## src/rtl/mem_ctrl_pkg.sv

```systemverilog
// Shared constants for the MEM-stage access controller: state encoding,
// default widths and the word-alignment mask.
package mem_ctrl_pkg;

   localparam int ADDR_W_DEF = 32;
   localparam int DATA_W_DEF = 32;

   localparam logic [1:0] ST_IDLE   = 2'd0;
   localparam logic [1:0] ST_ACCESS = 2'd1;
   localparam logic [1:0] ST_DONE   = 2'd2;

   // Low address bits that must be zero for a word access
   localparam logic [1:0] ALIGN_MASK = 2'b11;

endpackage

```

## src/rtl/mem_access_ctrl.sv

```systemverilog
// MEM-stage controller: req/ack handshake to data memory, stall and branch resolve.
// Optional MEM_ALIGN_CHECK_EN rejects non-word-aligned accesses without a request.
module mem_access_ctrl
   import mem_ctrl_pkg::*;
#(
   parameter int ADDR_W = ADDR_W_DEF,
   parameter int DATA_W = DATA_W_DEF
) (
   input  logic              clk,
   input  logic              reset,
   input  logic              MemRead,
   input  logic              MemWrite,
   input  logic              Branch,
   input  logic              Zero,
   input  logic [ADDR_W-1:0] alu_result,
   input  logic [DATA_W-1:0] write_data,
   output logic              dmem_req,
   output logic              dmem_we,
   output logic [ADDR_W-1:0] dmem_addr,
   output logic [DATA_W-1:0] dmem_wdata,
   input  logic              dmem_ack,
   input  logic [DATA_W-1:0] dmem_rdata,
   output logic [DATA_W-1:0] read_data,
   output logic              mem_busy,
   output logic              PCSrc,
   output logic              misaligned
);

   logic [1:0]        state_q, state_d;
   logic              req_q, req_d;
   logic              we_q, we_d;
   logic [ADDR_W-1:0] addr_q, addr_d;
   logic [DATA_W-1:0] wdata_q, wdata_d;
   logic [DATA_W-1:0] rdata_q, rdata_d;
   logic              mis_q, mis_d;
   logic              op;
   logic              bad_align;

   assign op = MemRead | MemWrite;

`ifdef MEM_ALIGN_CHECK_EN
   assign bad_align = |(alu_result[1:0] & ALIGN_MASK);
`else
   assign bad_align = 1'b0;
`endif

   always_comb begin
      state_d = state_q;
      req_d   = req_q;
      we_d    = we_q;
      addr_d  = addr_q;
      wdata_d = wdata_q;
      rdata_d = rdata_q;
      mis_d   = 1'b0;
      case (state_q)
         ST_IDLE: begin
            if (op) begin
               addr_d  = alu_result;
               wdata_d = write_data;
               we_d    = MemWrite;
               // A rejected access still passes through DONE so the pipe sees one completion
               if (bad_align) begin
                  state_d = ST_DONE;
                  mis_d   = 1'b1;
               end else begin
                  state_d = ST_ACCESS;
                  req_d   = 1'b1;
               end
            end
         end
         ST_ACCESS: begin
            if (dmem_ack) begin
               if (!we_q) rdata_d = dmem_rdata;
               state_d = ST_DONE;
               req_d   = 1'b0;
            end
         end
         ST_DONE: begin
            state_d = ST_IDLE;
         end
         default: begin
            state_d = ST_IDLE;
            req_d   = 1'b0;
         end
      endcase
   end

   always_ff @(posedge clk) begin
      if (reset) begin
         state_q <= ST_IDLE;
         req_q   <= 1'b0;
         we_q    <= 1'b0;
         addr_q  <= '0;
         wdata_q <= '0;
         rdata_q <= '0;
         mis_q   <= 1'b0;
      end else begin
         state_q <= state_d;
         req_q   <= req_d;
         we_q    <= we_d;
         addr_q  <= addr_d;
         wdata_q <= wdata_d;
         rdata_q <= rdata_d;
         mis_q   <= mis_d;
      end
   end

   assign dmem_req   = req_q;
   assign dmem_we    = we_q;
   assign dmem_addr  = addr_q;
   assign dmem_wdata = wdata_q;
   assign read_data  = rdata_q;
   assign misaligned = mis_q;

   // DONE is not busy: the upstream pipe register loads at the DONE edge
   assign mem_busy = ((state_q == ST_IDLE) & op) | (state_q == ST_ACCESS);
   assign PCSrc    = Branch & Zero & (state_q == ST_IDLE);

endmodule

```

## config.mk

```make
export PLATFORM = ihp-sg13g2
export DESIGN_NAME = mem_access_ctrl
export DESIGN_NICKNAME = d
export VERILOG_FILES = /design/src/rtl/mem_ctrl_pkg.sv /design/src/rtl/mem_access_ctrl.sv
export SDC_FILE = /design/constraint.sdc
export NUM_CORES = 1
export LEC_CHECK = 0
export BUFFER_PORTS_ARGS = -buffer_cell sg13g2_buf_2
export CAP_MARGIN = 20
export CORE_ASPECT_RATIO = 1.75
export CORE_MARGIN = 30
export CORE_UTILIZATION = 27
export DETAILED_ROUTE_END_ITERATION = 7
export SYNTH_ARGS = -nofsm -noshare
export SYNTH_HDL_FRONTEND = slang
export SYNTH_SLANG_ARGS = --single-unit
```

## constraint.sdc

```tcl
create_clock -name clk -period 3.01 [get_ports clk]
set_clock_uncertainty 0.2 [all_clocks]
set_input_delay 0 -clock clk [delete_from_list [all_inputs] [get_ports clk]]
set_output_delay 0 -clock clk [all_outputs]
set_load 0.05 [all_outputs]
```

==> results.toml, run 1 <==
[clocking]
numCtsBuffers = 17
cts_buffer_depth = 2
ctsResizeCount = 0
htree_levels = 4
post-cts-setup-buffers = 0
cts_root_buf = "buf_8"
path_clk_slew_ns = 0.03
cts_tree = "done"
clock_latency_ns = 0.29
cts.sinks = 100

[global_routing]
grt_max_degree = 17
grt_usage_pct = 5.48
grt_pass1_wl_um = 34500
antenna_found_initial = 0
grt_pass1_vias = 4454
grt_overflow = 0

[setup_path]
max_stage_delay_ns = 0.39
crit_slowest_cell = "dlygate4sd3_1"
worstPathMaxFanout = 7
cp.required_ns = 2.99
cp-end-kind = "register"
start_kind = "register"
r2r_cells = 6
path_common_cell = "buf_1"
path_cells = "nand2b_2 > nor3_2 > buf_1 > buf_1 > mux2_1 > dlygate4sd3_1"
cp.arrival_ns = 1.94
crit_type = "reg2reg"

[timing]
period_share_pct = 65.0
hold-worst-slack_ns = 0.0611
hold_viol = 0
max_slew_margin_pct = 87.8
min_period_ns = 1.96
drv_fanout = 1
rsz0062_at_grt = "false"
finalMaxSlewViolations = 0
finalSetupViolations = 0
worstMarginPinSlew_ns = 0.305
fmax_ghz = 0.511
setup_ws_ns = 1.05
tns_ns = 0

[pwr]
p_per_area_mw_per_mm2 = 269
vdd_drop_max_v = 0.00244
power.leakage_nw = 1260

[floorplanning]
rows = 63
initial_core_util_pct = 27.4
tap_cells = 0
die_h_um = 301
design.die.area_mm2 = 0.0594
die_x_um = 197
ios = 204
core_area_mm2 = 0.0326

[worst_hold_path]
min_path_cells = 3
hold_path_class = "in2out"

[synthesis]
yosysMostFrequentCell = "nor2b_1"
synth_commonest_cells = "192 x nor2b_1, 100 x dfrbpq_1, 94 x mux2_1"
synthTopCellsByArea = "dfrbpq_1 55%, nor2b_1 20%, mux2_1 19%"
synth_area_mm2 = 0.00893
yosysWarnings = 1
ys_ff_latch = 100
yosysTopAreaCell = "dfrbpq_1"
ys.flop_type = "dfrbpq_1"
yosysSeqAreaShare_pct = 54.8
synth_area_per_cell_um2 = 20.3
synth_cells = 441
ys_types = 21
synth_top_area_share_pct = 54.8

[placement]
placed_cell_area_mm2 = 0.0115
post-place-ws_ns = 1.39
place_hpwl_um = 19000
place.gp.congestion = 0.535
port_buffers = 202

[finish]
nets = 1000
final_area_mm2 = 0.0143
fin_util_pct = 43.8
drive_gt1_share_pct = 24.8
n_antenna_cell = 0
area.growth.synth_to_final_pct = 59.8
nFillCells = 1915

[routing]
first_pass_iters = 4
vias_per_cell = 4.57
vias = 4141
route.detailed.drc = 0
wl_per_cell_um = 26.7
drtAntennaViolNets = 0
drt_wl_total_um = 24200
drt_iter0_markers = 206

[outcome]
status = "finished with violations"
violations = "fanout limit"

[flow_run]
drv_cap = 0
==> per-stage QoR <==
stage,std cells,total power [W]
global route,907,0.00397
global placement,756,0.00252
CTS,907,0.00388
floorplan,540,0.00237
detailed placement,756,0.00253
finish,907,0.00384
==> repair_timing <==
item                                    4_1_cts  5_1_grt
hold buffers                                122        0
hold endpoints to repair                    100        0
endpoints found under the setup margin        0        0
==> registers in the layout (all words and copies together) (netlist names) <==
signal,count
read_data,32
dmem_addr,32
dmem_req,1
state_q,2
dmem_wdata,32
dmem_we,1
==> per-layer routing <==
| layer | GRT usage, % | routed length [µm] |
|---|---|---|
| Metal2 | 14.7 | 13900 |
| Metal3 | 7.84 | 9600 |
| Metal4 | 0.217 | 687 |
| Metal5 | 0 | 0 |
==> cell families (layout without fill, tap and decap cells) <==
group                  count (synthesis)  after routing  share of synthesized area [%]
multiplexers                          96             96                           19.5
AO/OA/AOI/OAI                          6              6                          0.650
AND/OR/NAND/NOR                      201            201                           20.6
flip-flops                           100            100                           54.8
other                                  2            101                          0.163
buffers and inverters                 36            403                           4.25
==> area by class of cell <==
cell class / instances / area, µm² / area share [%]
clock buffers: 17 / 749 / 5.25
repair buffers: 372 / 4170 / 29.3
multi-input cells: 303 / 3640 / 25.5
tie cells: 101 / 733 / 5.14
flip-flops and latches: 100 / 4900 / 34.3
inverters: 2 / 10.9 / 0.0763
clock inverters: 12 / 65.3 / 0.458
==> layout by cell type (no fill, tap or decap), drive strengths merged <==
| cell | netlist | layout |
|---|---|---|
| nand2 | 3 | 3 |
| a21o | 1 | 1 |
| o21ai | 2 | 2 |
| nand2b | 2 | 2 |
| inv | 2 | 14 |
| mux2 | 96 | 96 |
| dlygate4sd3 | 0 | 122 |
| nor3 | 2 | 2 |
| tielo | 1 | 1 |
| tiehi | 1 | 100 |
| and3 | 1 | 1 |
| a21oi | 3 | 3 |
| nor2b | 192 | 192 |
| dfrbpq | 100 | 100 |
| nor2 | 1 | 1 |
| buf | 34 | 267 |
==> worst max-delay path: cells and delay by family (launching register included) <==
family | cells | cell delay (ns)
buffers and inverters | 3 | 0.87
DFF | 1 | 0.19
and+or+nand+nor | 2 | 0.37
muxes | 1 | 0.21
==> report_power, final <==
group          internal [W]  switching [W]  total [W]
logic              0.000333       0.000330   0.000662
clock network      0.000807       0.000417    0.00123
registers           0.00192      0.0000293    0.00195
==> final timing paths <==
check	startpoint	end	slack (ns)
setup / recovery	state_q[1]	read_data[23]	1.05
hold reg to reg	dmem_req	dmem_req	0.11
hold / removal	Branch	PCSrc	0.06
setup reg to reg	state_q[1]	read_data[23]	1.05
Power figures use the tool's default switching activity.
==> run 2, diff against run 1 <==
- clock period: 3.01 -> 2.05 ns (I/O delays scaled with it)
==> run 2 against run 1 <==
Against the previous run:
- the run still ends with fanout limit unresolved
- combinational power is 49% higher
- first-iteration DRC count is 13% higher
- register-to-register slack worse by 0.79 ns
- count of clock-buffer cells in the layout stayed put
- sequential share of layout area is 0.11 points lower
- final area is 0.32% higher
- utilization is 0.14 points higher
- critical path type is now in2reg
- largest cell class unchanged
- largest power group unchanged
==> results.toml, run 2 (synthesis results as in run 1) <==
[routing]
drtAntennaViolNets = 0
wl_per_cell_um = 26.9
drt_wl_total_um = 24500
route.detailed.drc = 0
vias = 4175
vias_per_cell = 4.59
drt_iter0_markers = 232
first_pass_iters = 4

[timing]
fmax_ghz = 0.535
hold-worst-slack_ns = 0.0423
tns_ns = 0
finalMaxSlewViolations = 0
finalSetupViolations = 0
worstMarginPinSlew_ns = 0.565
min_period_ns = 1.87
hold_viol = 0
rsz0062_at_grt = "false"
max_slew_margin_pct = 77.5
drv_fanout = 1
period_share_pct = 91.2

[finish]
final_cell_mix = "209 x buf_2, 192 x nor2b_1, 119 x dlygate4sd3_1, 100 x dfrbpq_1, 100 x tiehi"
nets = 1003
drive_gt1_share_pct = 25.7
final_common_cell = "buf_2"
n_antenna_cell = 0
area.growth.synth_to_final_pct = 60.3
final_area_mm2 = 0.0143

[global_routing]
grt_pass1_vias = 4515
grt_pass1_wl_um = 35100
grt_overflow = 0
grt_max_degree = 17
grt_usage_pct = 5.58
antenna_found_initial = 0

[flow_run]
drv_cap = 0

[setup_path]
r2r_slack_ns = 0.26
worstPathMaxFanout = 8
start_kind = "input port"
cp.arrival_ns = 1.85
startpoint = "MemWrite"
cp-end-kind = "register"
crit_type = "in2reg"
worstReg2RegEnd = "read_data[24]"
cp.required_ns = 2.03
timing.rr.start = "state_q[1]"
r2r_cells = 5

[worst_hold_path]
holdCritStartpoint = "reset"
hold_path_class = "in2reg"
min_path_cells = 5
holdPathEnd = "read_data[3]"

[clocking]
cts_root_buf = "buf_8"
clock_latency_ns = 0.30
path_clk_slew_ns = 0.03
cts_tree = "done"
numCtsBuffers = 17
cts.sinks = 100
htree_levels = 4
cts_buffer_depth = 2
post-cts-setup-buffers = 0

[floorplanning]
rows = 63
die_h_um = 301
design.die.area_mm2 = 0.0594
ios = 204
core_area_mm2 = 0.0326
die_x_um = 197
initial_core_util_pct = 27.4
tap_cells = 0

[placement]
place_hpwl_um = 18400
port_buffers = 202
place.gp.congestion = 0.539
placed_cell_area_mm2 = 0.0116

[outcome]
status = "finished with violations"
violations = "fanout limit"

[pwr]
power.leakage_nw = 1260
p_per_area_mw_per_mm2 = 395
vdd_drop_max_v = 0.0137
[run 2: cell count changes in the layout (fill, tap and decap cells not counted), sizes merged]
cell and delta:
dlygate4sd3 -3, buf +6
[run 2: power by group]
group	switching (W)	internal, W
logic	0.000487	0.000497
registers	0.0000421	0.00282
clock network	0.000618	0.00119
total	0.00115	0.00450
[run 2: how the worst max path moves through the flow]
stage | end | cells past startpoint
5_1_grt | read_data[21] | 5
3_5_place_dp | dmem_wdata[10] | 6
3_3_place_gp | read_data[25] | 4
2_1_floorplan | read_data[20] | 3
4_1_cts | read_data[29] | 5
6_report | dmem_wdata[31] | 6
[run 2: layer usage]
metal	up-vias	global-route usage [%]	routed length [µm]
Metal1	2330	-	-
Metal2	1767	15.0	13600
Metal3	76	7.72	9560
Metal4	2	0.471	1290
Metal5	-	0	7
[run 2: critical path, stage by stage]
cell and delay, ns:
dlygate4sd3_1 0.36, buf_2 0.08, o21ai_1 0.45, buf_1 0.34
mux2_1 0.22, dlygate4sd3_1 0.39
[run 2: metrics by stage]
| step | total power (W) | utilization [%] | instances | worst slack (ns) |
|---|---|---|---|---|
| final | 0.00565 | 43.9 | 910 | 0.181 |
| after global routing | 0.00585 | 43.9 | 910 | 0.111 |
| after CTS | 0.00572 | 43.9 | 910 | 0.218 |
| after detailed placement | 0.00373 | 35.5 | 762 | 0.443 |
| after global placement | 0.00372 | 35.5 | 761 | 0.588 |
| after floorplan | 0.00347 | - | 540 | 0.861 |
[run 2: layout make-up]
cell class,instances,area [µm²]
Clock buffer,17,749
Fill cell,1907,18300
Sequential cell,100,4900
Clock inverter,12,65.3
Inverter,2,10.9
Multi-Input combinational cell,303,3640
Timing Repair Buffer,375,4220
Tie cell,101,733
[run 2: repair_timing]
item,in CTS,in global routing
hold buffers,119,0
endpoints found under the hold margin,100,0
gates resized for setup,0,0
==> run 3, diff against run 2 <==
- PLACE_DENSITY_LB_ADDON: default -> 0.25
==> run 3 against run 2 <==
Against the previous run:
- the run still ends with fanout limit unresolved
- wire length shrank 4.5%
- global-route usage shrank 0.20 points
- fmax increased by 4.7%
- critical path depth unchanged
- worst hold slack worse by 0.026 ns
- worst setup slack better by 0.084 ns
- register-to-register slack barely moved
- die area unchanged
- utilization down 0.50 points
- sequential share of layout area is 0.39 points higher
- cell count down 0.88%
- final area decreased by 1.1%
==> results.toml, run 3 (synthesis results as in run 1) <==
[floorplanning]
initial_core_util_pct = 27.4
tap_cells = 0
design.die.area_mm2 = 0.0594
die_h_um = 301
die_x_um = 197
rows = 63
core_area_mm2 = 0.0326
ios = 204

[placement]
place_hpwl_um = 18400
port_buffers = 202
place.gp.congestion = 0.551
placed_cell_area_mm2 = 0.0115

[timing]
period_share_pct = 87.0
tns_ns = 0
worstMarginPinSlew_ns = 0.413
finalMaxSlewViolations = 0
min_period_ns = 1.78
max_slew_margin_pct = 83.5
fmax_ghz = 0.560
hold_viol = 0
drv_fanout = 1
finalSetupViolations = 0
rsz0062_at_grt = "false"

[worst_hold_path]
hold_path_class = "in2reg"

[clocking]
cts_root_buf = "buf_8"
cts.sinks = 100
ctsResizeCount = 0
htree_levels = 4
path_clk_slew_ns = 0.03
numCtsBuffers = 17
cts_tree = "done"
clock_latency_ns = 0.30
cts_buffer_depth = 2

[setup_path]
max_stage_delay_ns = 0.37
crit_slowest_cell = "dlygate4sd3_1"
cp.required_ns = 2.03
worst-path-buf-inv = 3
start_kind = "register"
path_cells = "nand2b_2 > nor3_2 > buf_2 > buf_1 > mux2_2 > dlygate4sd3_1"
worstPathMaxFanout = 8
crit_type = "reg2reg"
cp.arrival_ns = 1.77
cp-end-kind = "register"
cp_top_family = "buffers and inverters"

[pwr]
seqPwrFrac_pct = 50.8
p_sw_w = 0.00115
p_per_area_mw_per_mm2 = 398
p_total_w = 0.00563
comb_power_share_pct = 17.0
power.leakage_nw = 1260
p_int_w = 0.00448
vdd_drop_max_v = 0.00417
p_sw_share_pct = 20.4
power.share.clock_pct = 32.2

[routing]
wl_per_cell_um = 25.9
first_pass_iters = 4
route.detailed.drc = 0
drt_wl_total_um = 23400
drtAntennaViolNets = 0
vias_per_cell = 4.53
vias = 4085
drt_iter0_markers = 144

[finish]
final_common_cell = "buf_2"
area.growth.synth_to_final_pct = 58.5
nets = 995
n_antenna_cell = 0
drive_gt1_share_pct = 25.5
nFillCells = 1974
final_cell_mix = "208 x buf_2, 192 x nor2b_1, 112 x dlygate4sd3_1, 100 x dfrbpq_1, 100 x tiehi"
final_area_mm2 = 0.0142

[global_routing]
grt_max_degree = 17
grt_pass1_wl_um = 34100
grt_usage_pct = 5.38
grt_overflow = 0
antenna_found_initial = 0
grt_pass1_vias = 4598

[flow_run]
drv_cap = 0

[outcome]
status = "finished with violations"
violations = "fanout limit"
## run 3: changes by cell type in the layout (fill, tap and decap cells not counted)
cell,previous run,this run
buf_2,209,208
buf_4,1,0
dlygate4sd3_1,119,112
buf_1,44,47
buf_8,3,1
## run 3: stage by stage
stage	hold WS, ns	setup WS [ns]	cells	util (%)
floorplan	-0.0896	0.861	540	-
global placement	-0.00723	0.586	761	35.3
detailed placement	-0.0106	0.544	761	35.3
CTS	0.0287	0.239	902	43.4
global route	0.0506	0.146	902	43.4
finish	0.0162	0.266	902	43.4
## run 3: repair_timing
action,in CTS,in global routing
endpoints found under the hold margin,100,0
hold buffers,112,0
setup buffers,0,0
## run 3: area by class of cell
type	count	area, µm²	share of cell area (%)
multi-input combinational	303	3640	25.7
tie	101	733	5.18
timing repair buffer	367	4060	28.7
inverter	2	10.9	0.0769
clock inverter	12	65.3	0.461
sequential	100	4900	34.6
clock buffer	17	749	5.29
## run 3: path summary, 6_finish.rpt
path              cells past startpoint  startpoint            end  slack [ns]
setup / recovery                      6  state_q[1]  read_data[31]        0.27
hold / removal                        4       reset  dmem_addr[19]        0.02
setup reg to reg                      6  state_q[1]  read_data[31]        0.27
hold reg to reg                       2    dmem_req       dmem_req        0.12
## run 3: power by group through the flow
stage                     logic (W)  clock network (W)  registers (W)
after floorplan            0.000370                  0        0.00310
after global routing        0.00102            0.00195        0.00287
after CTS                  0.000970            0.00187        0.00286
final                      0.000958            0.00182        0.00286
after global placement     0.000834                  0        0.00288
after detailed placement   0.000833                  0        0.00289
## run 3: tightest hold or removal path, stage by stage
cell	delay (ns)
buf_2	0.13
buf_1	0.16
nor2b_1	0.08
mux2_1	0.09
## run 3: metal layers
metal / part of all wire, % / wire (µm) / vias to the layer above / global-route usage (%)
Metal1: - / - / 2312 / -
Metal2: 54 / 12700 / 1749 / 13.5
Metal3: 44 / 10300 / 24 / 8.52
Metal4: 1.7 / 392 / 0 / 0
Metal5: 0 / 0 / - / 0
